File: config.mk
export PLATFORM = asap7
export DESIGN_NAME = la_uart_tx
export DESIGN_NICKNAME = d
export VERILOG_FILES = /design/src/rtl/la_pkg.sv /design/src/rtl/la_baud_tick.sv /design/src/rtl/la_uart_tx.sv
export SDC_FILE = /design/constraint.sdc
export NUM_CORES = 1
export LEC_CHECK = 0
export ABC_CLOCK_PERIOD_IN_PS = 680
export BUFFER_PORTS_ARGS = -buffer_cell BUFx2_ASAP7_75t_R
export CAP_MARGIN = 20
export CORE_MARGIN = 2
export CORE_UTILIZATION = 40
export CORNER = BC
export CTS_CLUSTER_DIAMETER = 5
export DETAILED_ROUTE_END_ITERATION = 7
export GPL_TIMING_DRIVEN = 0
export HOLD_SLACK_MARGIN = 8.0
export PLACE_DENSITY = 0.7
export SYNTH_ARGS = -nofsm -noshare
export SYNTH_HDL_FRONTEND = slang
export SYNTH_HIERARCHICAL = 1
export SYNTH_MINIMUM_KEEP_SIZE = 0
export SYNTH_SLANG_ARGS = --single-unit
File: constraint.sdc
# times in ps, capacitances in fF
create_clock -name clk -period 680 [get_ports clk]
set_input_delay 68 -clock clk [delete_from_list [all_inputs] [get_ports clk]]
set_output_delay 68 -clock clk [all_outputs]
set_load 0.5 [all_outputs]
File: src/rtl/la_pkg.sv
// la_pkg: shared definitions for the logic analyzer readout path.
//   - la_tx_state_t : UART transmitter FSM states
//   - LA_WORD_W, LA_PROTO_MSB/LSB : capture word layout
//   - LA_PROTO_* : proto_id encodings carried in word[15:14]
//   - la_hi_byte() : first byte sent on the wire, {proto_id, 6'b0}
package la_pkg;

  localparam int LA_WORD_W    = 16;
  localparam int LA_PROTO_MSB = 15;
  localparam int LA_PROTO_LSB = 14;

  localparam logic [1:0] LA_PROTO_UART = 2'd0;
  localparam logic [1:0] LA_PROTO_SPI  = 2'd1;
  localparam logic [1:0] LA_PROTO_I2C  = 2'd2;
  localparam logic [1:0] LA_PROTO_NONE = 2'd3;

  typedef enum logic [2:0] {
    IDLE   = 3'd0,
    LOAD   = 3'd1,
    START  = 3'd2,
    DATA   = 3'd3,
    PARITY = 3'd4,
    STOP   = 3'd5
  } la_tx_state_t;

  // Reserved bits [13:8] never reach the wire; they are replaced by zeros.
  function automatic logic [7:0] la_hi_byte(input logic [1:0] proto);
    return {proto, 6'b0};
  endfunction

endpackage

File: src/rtl/la_baud_tick.sv
// la_baud_tick: bit-period timer for la_uart_tx.
//   clk     : clock, rising edge
//   rst     : synchronous active-high reset
//   restart : forces the counter back to 0 (asserted on every FSM state change)
//   tick    : high on the last clock of a bit period (count == CLKS_PER_BIT-1)
module la_baud_tick #(
  parameter int CLKS_PER_BIT = 16
) (
  input  logic clk,
  input  logic rst,
  input  logic restart,
  output logic tick
);

  localparam int CNT_W = $clog2(CLKS_PER_BIT);
  localparam logic [CNT_W-1:0] LAST = CNT_W'(CLKS_PER_BIT - 1);

  logic [CNT_W-1:0] r_cnt;

  always_ff @(posedge clk) begin
    if (rst || restart) begin
      r_cnt <= '0;
    end else if (r_cnt == LAST) begin
      r_cnt <= '0;
    end else begin
      r_cnt <= r_cnt + CNT_W'(1);
    end
  end

  assign tick = (r_cnt == LAST);

endmodule

File: src/rtl/la_uart_tx.sv
// la_uart_tx: drains 16-bit capture words from a show-ahead FIFO and sends
// each word as two UART bytes, high byte ({proto_id, 6'b0}) first, then
// the data byte. Framing is 8N1; with LA_UART_TX_PARITY_EN defined an even
// parity bit is inserted between the data bits and the stop bit.
//
// Ports:
//   clk, rst          : clock and synchronous active-high reset
//   enable            : allows new words to be popped (never aborts a word)
//   fifo_valid        : FIFO non-empty, fifo_word is the head word
//   fifo_word[15:0]   : head word {proto_id[1:0], reserved[5:0], data[7:0]}
//   fifo_rd           : one-cycle pop strobe, only ever asserted in IDLE
//   tx                : UART line, idles high
//   busy              : high from the cycle after the pop until back in IDLE
//   words_sent[7:0]   : completed words, wraps modulo 256
//   dbg_state         : current FSM state
//
// Handshake: the pop happens on the rising edge where fifo_valid && fifo_rd
// are both high; fifo_rd is combinational from IDLE && enable && fifo_valid,
// so the word is taken in the same cycle it is offered.
module la_uart_tx
  import la_pkg::*;
#(
  parameter int CLKS_PER_BIT = 16
) (
  input  logic                 clk,
  input  logic                 rst,
  input  logic                 enable,
  input  logic                 fifo_valid,
  input  logic [LA_WORD_W-1:0] fifo_word,
  output logic                 fifo_rd,
  output logic                 tx,
  output logic                 busy,
  output logic [7:0]           words_sent,
  output la_tx_state_t         dbg_state
);

  if (CLKS_PER_BIT < 2 || CLKS_PER_BIT > 65535) begin : g_bad_clks_per_bit
    $error("la_uart_tx: CLKS_PER_BIT must be in 2..65535");
  end

  la_tx_state_t r_state;
  la_tx_state_t w_next;

  logic [1:0] r_proto;
  logic [7:0] r_data;
  logic [7:0] r_shift;
  logic [2:0] r_bit_cnt;
  logic       r_byte_sel;
  logic [7:0] r_words_sent;
  logic       w_tick;
  logic       w_restart;
  logic       w_unused_rsvd;

`ifdef LA_UART_TX_PARITY_EN
  logic       r_parity;
`endif

  assign w_unused_rsvd = ^fifo_word[13:8];

  // Every state entry restarts the bit period.
  assign w_restart = (w_next != r_state);

  la_baud_tick #(
    .CLKS_PER_BIT(CLKS_PER_BIT)
  ) u_baud (
    .clk     (clk),
    .rst     (rst),
    .restart (w_restart),
    .tick    (w_tick)
  );

  always_ff @(posedge clk) begin
    if (rst) begin
      r_state <= IDLE;
    end else begin
      r_state <= w_next;
    end
  end

  always_comb begin
    w_next  = r_state;
    fifo_rd = 1'b0;
    tx      = 1'b1;
    case (r_state)
      IDLE: begin
        // Gated by rst so nothing is popped while reset is held.
        if (enable && fifo_valid && !rst) begin
          fifo_rd = 1'b1;
          w_next  = LOAD;
        end
      end
      LOAD: begin
        w_next = START;
      end
      START: begin
        tx = 1'b0;
        if (w_tick) w_next = DATA;
      end
      DATA: begin
        tx = r_shift[0];
        if (w_tick && (r_bit_cnt == 3'd7)) begin
`ifdef LA_UART_TX_PARITY_EN
          w_next = PARITY;
`else
          w_next = STOP;
`endif
        end
      end
`ifdef LA_UART_TX_PARITY_EN
      PARITY: begin
        tx = r_parity;
        if (w_tick) w_next = STOP;
      end
`endif
      STOP: begin
        if (w_tick) w_next = r_byte_sel ? IDLE : START;
      end
      default: begin
        w_next = IDLE;
      end
    endcase
  end

  always_ff @(posedge clk) begin
    if (rst) begin
      r_proto      <= '0;
      r_data       <= '0;
      r_shift      <= '0;
      r_bit_cnt    <= '0;
      r_byte_sel   <= 1'b0;
      r_words_sent <= '0;
`ifdef LA_UART_TX_PARITY_EN
      r_parity     <= 1'b0;
`endif
    end else begin
      case (r_state)
        IDLE: begin
          if (fifo_rd) begin
            r_proto    <= fifo_word[LA_PROTO_MSB:LA_PROTO_LSB];
            r_data     <= fifo_word[7:0];
            r_byte_sel <= 1'b0;
          end
        end
        LOAD: begin
          r_shift   <= la_hi_byte(r_proto);
          r_bit_cnt <= '0;
`ifdef LA_UART_TX_PARITY_EN
          r_parity  <= ^r_proto;
`endif
        end
        DATA: begin
          // Counter wraps 7 -> 0, so it is already clear for the next byte.
          if (w_tick) begin
            r_shift   <= {1'b0, r_shift[7:1]};
            r_bit_cnt <= r_bit_cnt + 3'd1;
          end
        end
        STOP: begin
          if (w_tick) begin
            if (!r_byte_sel) begin
              r_byte_sel <= 1'b1;
              r_shift    <= r_data;
`ifdef LA_UART_TX_PARITY_EN
              r_parity   <= ^r_data;
`endif
            end else begin
              r_words_sent <= r_words_sent + 8'd1;
            end
          end
        end
        default: ;
      endcase
    end
  end

  assign busy       = (r_state != IDLE);
  assign words_sent = r_words_sent;
  assign dbg_state  = r_state;

endmodule

==> metrics.md, run 1 <==
| Metric | Value |
|---|---|
| CP Cell Sequence | OR3x2, NOR2x1, BUFx2, INVx1, OR4x1, AO32x1, AOI21x1, NOR2x1, AND2x2 |
| RSZ-0062 raised after global routing | false |
| Placed cells | 277 |
| CTS tree | done |
| WL M3 | 193 µm |
| Most frequent cells in the layout | 40 x BUFx2, 37 x DFFHQNx1, 22 x OA21x2 |
| # diodes | 0 |
| CP Launch Point | u_baud/r_cnt[1] |
| Die height | 12.18 µm |
| # setup viols final | 0 |
| Postcts setup bufs | 0 |
| Fin. Hold Viols | 0 |
| Primary FF master, synth | DFFHQNx1 |
| Largest net degree at the start of global routing | 13 |
| Buffers plus inverters on the worst setup path | 2 |
| Minimum clock period | 245.6 ps |
| Setup TNS | 0 ps |
| CP peak stage delay | 55 ps |
| Largest fanout on the critical path | 9 |
| # port buffers | 27 |
| WP data required | 722 ps |
| Root Buffer | BUFx2 |
| Avg Synthesized Cell Area | 0.1395 µm² |
| Status | complete, no violations |
| CP Class | flip-flop to flip-flop |
| Hold path depth | 2 |
| Async S/R FF share, synth | 0% |
| Vias in the first global route | 1608 |
| Die Width | 12.18 µm |
| Slew @ Worst Pin | 56.37 ps |
| Die area | 148.4 µm² |
| Reg2reg end | u_baud/r_cnt[1] |
| Crit path max-delay family | simple AND/OR/NAND/NOR gates |
| GR peak layer | M2 |
| WP depth | 9 |
| Hold-fix buffers at CTS | 0 |
| DRC Markers | 0 |
| Pleak | 19.23 nW |
| Pins Over Slew Limit | 0 |
| Hold_ws | 39.29 ps |
| 1st-iter DRT viols | 30 |
| WL M2 | 209 µm |
| Overall Global Routing Usage | 3.881% |
| Critical path arrival | 288 ps |
| Top cell by count, worst path | NOR2x1 |
| DR pass1 iterations | 2 |
| Synthesized Nets | 212 |
| I/O Pins | 34 |
| Gr ovfl total | 0 |
| Final nets | 246 |
| Routed M4 length | 37 µm |
| First-pass GRT wire length | 760 µm |
| Grt M4 use | 1.540% |
| Clock sink count | 37 |
| GP Congestion | 0.5333 |
| Critical-path top delay cell | DFFHQNx1 |
| Slew margin rel. | 82.38% |
| Cell count after synthesis | 192 |
| Startpoint class of the critical path | flip-flop |
| CTS buffer count | 5 |
| Max Cap Viol | 0 |
| CTS Buffer Depth | 2 |
| Clock Latency Late Sink | 39 ps |
| M2 GRT Util | 9.304% |
| Yosys reg bits | 37 |
| Hold WC Path Type | input port to flip-flop |
| Most common cell after layout, fill and taps aside | BUFx2 |
| R2r startpoint | u_baud/r_cnt[1] |
| Final Cycle Share | 36.11% |
| FMAX | 4072 MHz |
| CP endpoint kind | flip-flop |
| Area growth, synth to finish | 17.37% |
| Post-DRT Antenna Nets | 0 |
| Register area share after synthesis | 40.28% |
| Finished Layout Cells | 285 |
| Final wirelength | 461 µm |
| Register-to-Register Path Depth | 9 |
| Setup crit end | u_baud/r_cnt[1] |
| VDD IR max | 1432 µV |
| R2R Setup Slk | 434 ps |
| GR Layer Usage M3 | 6.539% |
| Skew final | 3.711 ps |
| Initial core utilization | 42.23% |
| Share of cells above drive strength 1 | 45.81% |
| Htree depth | 2 |
| Post-synthesis cell type count | 32 |
| WL/cell | 1.618 µm |
| CORE AREA | 63.42 µm² |
| Row Count | 29 |
| Synth Cell Area | 26.78 µm² |
| Dpl hpwl | 348 µm |
| CTS resizes | 0 |
| CTS clk-pin slew, worst paths | 29 ps |
| Syn. warnings | 33 |
| Via density | 6.200 |
| Via Count | 1767 |
| Pwr per Cell Area | 5419 mW/mm² |
## worst reg2reg max path: cells and delay by family, from the launching register on
family,cells,stage delay [ps]
flip-flops,1,55
AND/OR/NAND/NOR,5,110
buffers and inverters,2,43
AO/OA/AOI/OAI,2,42
## cell type report
type,instances,area (µm²)
plain buffers,13,1.196
clock buffers,7,0.9185
clock inverters,1,0.07290
fillers,336,31.99
inverters,18,0.8311
multi-input cells,124,13.97
flip-flops and latches,37,10.79
well taps,58,1.691
repair buffers,27,1.968
## per-layer routing
layer / vias up / part of all wire [%]
M3: 79 / 42
M7: - / 0
M1: 740 / -
M6: 0 / 0
M4: 18 / 8.0
M5: 0 / 4.3
M2: 930 / 45
## report_power, final
part	internal (mW)	leakage (nW)	switching [mW]	total, mW
Sequential	0.0860	6.05	0.00288	0.0889
Combinational	0.00971	12.4	0.00801	0.0177
Clock	0.0338	0.810	0.0299	0.0637
## worst min path at each step
stage                        from       endpoint  slack, ps
detailed placement  words_sent[6]  words_sent[6]         39
CTS                  fifo_word[5]      r_data[5]         39
finish               fifo_word[3]      r_data[3]         39
floorplan            r_bit_cnt[2]   r_bit_cnt[2]         37
global route         fifo_word[3]      r_data[3]         37
global placement     r_bit_cnt[2]   r_bit_cnt[2]         39
## sequential cells by signal, indices dropped and copies added, names as in the netlist
name and cells:
r_bit_cnt 3, words_sent 8, dbg_state 3, r_data 8, r_byte_sel 1, r_proto 2
u_baud/r_cnt 4, r_shift 8
## stage by stage
step / total power [mW] / utilization, % / setup WS [ps] / instance area (µm²)
final: 0.1703 / 49.56 / 434.4 / 31.43
after global placement: 0.1099 / 48.00 / 434.7 / 30.44
after detailed placement: 0.1101 / 48.00 / 433.7 / 30.44
after global routing: 0.1748 / 49.56 / 427.3 / 31.43
after floorplan: 0.1063 / - / 449.2 / 26.78
after CTS: 0.1712 / 49.56 / 435.5 / 31.43
## cells in the mapped netlist, types with 3 or more instances
cell	number	share of area (%)
OA21x2	22	8.4
AOI21x1	4	1.7
NOR2x1	8	2.6
OA31x2	3	2.4
NAND2x1	6	2.0
OR3x1	10	3.3
OAI21x1	16	7.0
AND3x1	5	1.6
OA211x2	6	2.6
INVx1	15	2.4
AO21x1	5	1.6
BUFx2	8	2.2
INVx2	3	0.65
AND2x2	5	1.6
DFFHQNx1	37	40
AOI221x1	7	5.3
OR2x2	8	2.6
OR4x1	6	2.3
## kinds of logic after synthesis
kind of cell	synth area share (%)
AOI/OAI and AO/OA	30.76
and+or+nand+nor	19.60
DFF	40.28
buffers and inverters	7.567
xor gates and xnor gates	1.796
No activity file was read; power rests on OpenSTA's default activity.
==> run 2, diff against run 1 <==
--- a/config.mk
+++ b/config.mk
@@ -5,7 +5,7 @@
 export SDC_FILE = /design/constraint.sdc
 export NUM_CORES = 1
 export LEC_CHECK = 0
-export ABC_CLOCK_PERIOD_IN_PS = 680
+export ABC_CLOCK_PERIOD_IN_PS = 230
 export BUFFER_PORTS_ARGS = -buffer_cell BUFx2_ASAP7_75t_R
 export CAP_MARGIN = 20
 export CORE_MARGIN = 2
==> constraint.sdc (replaced) <==
# times in ps, capacitances in fF
create_clock -name clk -period 230 [get_ports clk]
set_input_delay 23 -clock clk [delete_from_list [all_inputs] [get_ports clk]]
set_output_delay 23 -clock clk [all_outputs]
set_load 0.5 [all_outputs]
==> metrics.md, run 2 (synthesis results as in run 1) <==
| Metric | Value |
|---|---|
| Status | complete, no violations (unchanged) |
| CP endpoint kind | flip-flop (unchanged) |
| Die area | 148.4 µm² (unchanged) |
| Place WS | -15.05 ps (was 433.7 ps) |
| Pwr per Cell Area | 16670 mW/mm² (was 5419 mW/mm²) |
| Hold_ws | 17.68 ps (was 39.29 ps) |
| Core Util, Final | 52.76% (was 49.56%) |
| Fin. Hold Viols | 0 (unchanged) |
| FMAX | 4500 MHz (was 4072 MHz) |
| RSZ-0062 raised after global routing | false (unchanged) |
| Setup TNS | 0 ps (unchanged) |
| WL/cell | 1.575 µm (was 1.618 µm) |
| WP data required | 263 ps (was 722 ps) |
| Post-Place Cell Area | 30.46 µm² (was 30.44 µm²) |
| Root Buffer | BUFx2 (unchanged) |
| Via Count | 1931 (was 1767) |
| # diodes | 0 (unchanged) |
| Via density | 6.269 (was 6.200) |
| Max Cap Viol | 0 (unchanged) |
| Slew margin rel. | 81.71% (was 82.38%) |
| First-pass GRT wire length | 799 µm (was 760 µm) |
| Clock sink count | 37 (unchanged) |
| Most common cell after layout, fill and taps aside | BUFx2 (unchanged) |
| Final Cycle Share | 96.63% (was 36.11%) |
| Share of cells above drive strength 1 | 51.60% (was 45.81%) |
| Dpl hpwl | 355.7 µm (was 348 µm) |
| # port buffers | 27 (unchanged) |
| WL M3 | 219 µm (was 193 µm) |
| Skew final | 3.218 ps (was 3.711 ps) |
| Final WS setup | 7.754 ps (was 434.4 ps) |
| Htree depth | 2 (unchanged) |
| Largest net degree at the start of global routing | 13 (unchanged) |
| Overall Global Routing Usage | 4.075% (was 3.881%) |
| Gr ovfl total | 0 (unchanged) |
| Critical path arrival | 255 ps (was 288 ps) |
| Row Count | 29 (unchanged) |
| CTS Buffer Depth | 2 (unchanged) |
| CP Class | flip-flop to flip-flop (unchanged) |
| CTS clk-pin slew, worst paths | 27 ps (was 29 ps) |
| I/O Pins | 34 (unchanged) |
| Total power | 0.5576 mW (was 0.1703 mW) |
| Largest fanout on the critical path | 9 (unchanged) |
| DR pass1 iterations | 2 (unchanged) |
| Placed cells | 277 (unchanged) |
| Clock Latency Late Sink | 40 ps (was 39 ps) |
| Startpoint class of the critical path | flip-flop (unchanged) |
| Slew @ Worst Pin | 58.53 ps (was 56.37 ps) |
| # setup viols final | 0 (unchanged) |
| Finished Layout Cells | 308 (was 285) |
| Die height | 12.18 µm (unchanged) |
| 1st-iter DRT viols | 44 (was 30) |
| Pins Over Slew Limit | 0 (unchanged) |
| WL M2 | 207 µm (was 209 µm) |
| Post-DRT Antenna Nets | 0 (unchanged) |
| Design area | 33.46 µm² (was 31.43 µm²) |
| Initial core utilization | 42.23% (unchanged) |
| VDD IR max | 3636 µV (was 1432 µV) |
| Final wirelength | 485 µm (was 461 µm) |
| Minimum clock period | 222.2 ps (was 245.6 ps) |
| DR top layer | M5 (unchanged) |
| Die Width | 12.18 µm (unchanged) |
| Hold WC Path Type | input port to flip-flop (unchanged) |
| DRC Markers | 0 (unchanged) |
| Most frequent cells in the layout | 60 x BUFx2, 36 x DFFHQNx1, 22 x OA21x2 (was 40 x BUFx2, 37 x DFFHQNx1, 22 x OA21x2) |
| Pleak | 20.86 nW (was 19.23 nW) |
| GP Congestion | 0.5420 (was 0.5333) |
| Routed M4 length | 37 µm (unchanged) |
| Final nets | 269 (was 246) |
| Vias in the first global route | 1723 (was 1608) |
| CORE AREA | 63.42 µm² (unchanged) |
| CTS tree | done (unchanged) |
| CTS buffer count | 5 (unchanged) |
| Area growth, synth to finish | 24.93% (was 17.37%) |
[run 2: changes by cell type in the layout (fill, tap and decap cells not counted), sizes merged]
| cell | change |
|---|---|
| INV | -1 |
| BUF | +24 |
[run 2: critical path, cell delays in order, from the launching register on]
cell and delay [ps]:
DFFHQNx1 41, BUFx6f 17, OR3x2 26, NOR2x1 8
BUFx3 20, NAND2x1 18, OR5x1 43, XNOR2x2 25
AND2x4 13
[run 2: layout make-up]
type,instances,area [µm²]
multi-input cells,124,13.97
plain buffers,13,1.210
well taps,58,1.691
repair buffers,50,3.674
fillers,344,29.96
flip-flops and latches,37,10.80
inverters,18,0.8456
clock buffers,8,1.268
[run 2: routing by layer]
metal  vias to the layer above  GRT usage, %
M3                          82         7.211
M2                        1043         9.257
M6                           0             0
M7                           -             0
M5                           0         1.908
M1                         787             -
M4                          19         1.646
[run 2: power breakdown]
group	internal (mW)	leakage, nW	switching, mW
logic	0.0355	13.6	0.0269
registers	0.255	6.09	0.00753
clock network	0.146	1.13	0.0873
total	0.436	20.9	0.122
[run 2: worst paths after layout]
check	startpoint	end	slack [ps]	cells after the start
min reg2reg	words_sent[6]	words_sent[6]	40	1
max reg2reg	u_baud/r_cnt[0]	words_sent[4]	8	8
min	rst	u_baud/r_cnt[3]	18	4
max	u_baud/r_cnt[0]	words_sent[4]	8	8
[run 2: what timing repair did]
| action | 4_1_cts | 5_1_grt |
|---|---|---|
| endpoints found under the setup margin | 4 | 6 |
| setup buffers | 2 | 0 |
| pin swaps | 1 | 1 |
| endpoints found under the hold margin | 11 | 0 |
| hold buffers | 21 | 0 |
| gates resized for setup | 1 | 1 |
==> run 3, diff against run 2 <==
--- a/config.mk
+++ b/config.mk
@@ -8,6 +8,7 @@
 export ABC_CLOCK_PERIOD_IN_PS = 230
 export BUFFER_PORTS_ARGS = -buffer_cell BUFx2_ASAP7_75t_R
 export CAP_MARGIN = 20
+export CORE_ASPECT_RATIO = 0.6
 export CORE_MARGIN = 2
 export CORE_UTILIZATION = 40
 export CORNER = BC
@@ -16,6 +17,7 @@
 export GPL_TIMING_DRIVEN = 0
 export HOLD_SLACK_MARGIN = 8.0
 export PLACE_DENSITY = 0.7
+export SETUP_SLACK_MARGIN = 30.0
 export SYNTH_ARGS = -nofsm -noshare
 export SYNTH_HDL_FRONTEND = slang
 export SYNTH_HIERARCHICAL = 1
==> metrics.md, run 3 (synthesis results as in run 1) <==
| Metric | Value |
|---|---|
| Die Width | 14.56 µm (was 12.18 µm) |
| Htree depth | 2 (unchanged) |
| Dpl hpwl | 380.2 µm (was 355.7 µm) |
| 1st-iter DRT viols | 34 (was 44) |
| Largest net degree at the start of global routing | 14 (was 13) |
| GR Layer Usage M3 | 7.588% (was 7.211%) |
| RSZ-0062 raised after global routing | true (was false) |
| Status | complete, no violations (unchanged) |
| Final nets | 283 (was 269) |
| Most common cell after layout, fill and taps aside | BUFx2 (unchanged) |
| Die area | 150.6 µm² (was 148.4 µm²) |
| Final wirelength | 547 µm (was 485 µm) |
| I/O Pins | 34 (unchanged) |
| Pwr per Cell Area | 15000 mW/mm² (was 16670 mW/mm²) |
| Vias in the first global route | 1850 (was 1723) |
| Via density | 6.494 (was 6.269) |
| CP endpoint kind | flip-flop (unchanged) |
| Initial core utilization | 43.04% (was 42.23%) |
| Row Count | 22 (was 29) |
| Minimum clock period | 204.7 ps (was 222.2 ps) |
| R2r startpoint | u_baud/r_cnt[0] (unchanged) |
| DR pass1 iterations | 4 (was 2) |
| CTS tree | done (unchanged) |
| VDD IR max | 8684 µV (was 3636 µV) |
| DRC Markers | 0 (unchanged) |
| Hold path depth | 4 (unchanged) |
| CTS Buffer Depth | 2 (unchanged) |
| Clock sink count | 37 (unchanged) |
| Hold_ws | 17.72 ps (was 17.68 ps) |
| WL/cell | 1.776 µm (was 1.575 µm) |
| Slew @ Worst Pin | 41.23 ps (was 58.53 ps) |
| Startpoint class of the critical path | flip-flop (unchanged) |
| Via Count | 2000 (was 1931) |
| HP Start | fifo_word[2] (was rst) |
| Grt M4 use | 1.731% (was 1.646%) |
| # port buffers | 27 (unchanged) |
| Overall Global Routing Usage | 4.385% (was 4.075%) |
| Pins Over Slew Limit | 0 (unchanged) |
| Pleak | 23.28 nW (was 20.86 nW) |
| Post-DRT Antenna Nets | 0 (unchanged) |
| Gr ovfl total | 0 (unchanged) |
| GP Congestion | 0.5308 (was 0.5420) |
| Skew final | 4.363 ps (was 3.218 ps) |
| Setup TNS | 0 ps (unchanged) |
| WP data required | 261 ps (was 263 ps) |
| Hold WC Path Type | input port to flip-flop (unchanged) |
| Slew margin rel. | 87.12% (was 81.71%) |
| First-pass GRT wire length | 862 µm (was 799 µm) |
| Share of cells above drive strength 1 | 56.06% (was 51.60%) |
| CORE AREA | 62.23 µm² (was 63.42 µm²) |
| GR peak layer | M2 (unchanged) |
| M2 GRT Util | 10.68% (was 9.257%) |
| CP Launch Point | u_baud/r_cnt[0] (unchanged) |
| Area growth, synth to finish | 28.58% (was 24.93%) |
| Fin. Hold Viols | 0 (unchanged) |
| # setup viols final | 0 (unchanged) |
| Most frequent cells in the layout | 60 x BUFx2, 35 x DFFHQNx1, 22 x OA21x2 (was 60 x BUFx2, 36 x DFFHQNx1, 22 x OA21x2) |
| Die height | 10.34 µm (was 12.18 µm) |
| Largest fanout on the critical path | 6 (was 9) |
| # diodes | 0 (unchanged) |
| CTS clk-pin slew, worst paths | 30 ps (was 27 ps) |
| Root Buffer | BUFx2 (unchanged) |
| Critical path arrival | 236 ps (was 255 ps) |
| Register-to-Register Path Depth | 8 (unchanged) |
| CP Class | flip-flop to flip-flop (unchanged) |
| CTS buffer count | 5 (unchanged) |
| Final Cycle Share | 89.01% (was 96.63%) |
| Clock Latency Late Sink | 41 ps (was 40 ps) |
| Max Cap Viol | 0 (unchanged) |
| FMAX | 4885 MHz (was 4500 MHz) |
## run 3: final timing paths
path         slack (ps)             to
min                  18      r_data[2]
max reg2reg          25  words_sent[6]
min reg2reg          41  words_sent[6]
max                  25  words_sent[6]
## run 3: area by class of cell
class	count	area (µm²)
buffer	13	1.356
clock buffer	6	0.8019
multi-input combinational	124	14.11
inverter	18	0.8748
tap	44	1.283
timing repair buffer	64	5.016
fill	298	27.79
sequential	37	10.82
clock inverter	2	0.1750
## run 3: report_power, final
part | switching [mW] | internal [mW] | total [mW]
logic | 0.0286 | 0.0377 | 0.0664
clock network | 0.0943 | 0.0937 | 0.188
registers | 0.00730 | 0.255 | 0.262
total | 0.130 | 0.386 | 0.516
## run 3: stage by stage
step | power, mW | util, % | worst slack (ps) | area [µm²] | cells
6_report | 0.5164 | 55.34 | 25.27 | 34.44 | 308
5_1_grt | 0.5278 | 55.34 | 19.70 | 34.44 | 308
4_1_cts | 0.5152 | 54.26 | 27.61 | 33.77 | 303
3_5_place_dp | 0.3261 | 48.48 | 5.149 | 30.17 | 263
3_3_place_gp | 0.3255 | 48.48 | 6.236 | 30.17 | 263
2_1_floorplan | 0.3145 | - | 17.10 | 26.91 | 192
## run 3: worst max-delay path, stage by stage (launching register included)
cell and delay (ps):
DFFHQNx1 41, BUFx6f 15, OR3x2 25, NOR2x1 10, BUFx6f 17, NAND2x2 9, OR5x1 38, OR3x1 29
AOI21x1 10
## run 3: timing repair
action / CTS / global route
setup buffers: 11 / 5
hold buffers: 21 / 0
gates resized for setup: 2 / 6
endpoints found under the hold margin: 12 / 0
gates cloned: 0 / 0
pin swaps: 9 / 7
endpoints found under the setup margin: 18 / 21
## run 3: layer usage
layer  vias up  wire length (µm)
M7           -                 0
M6           0                 0
M5           0                19
M4          24                55
M3         122               240
M2        1040               232
M1         814                 -
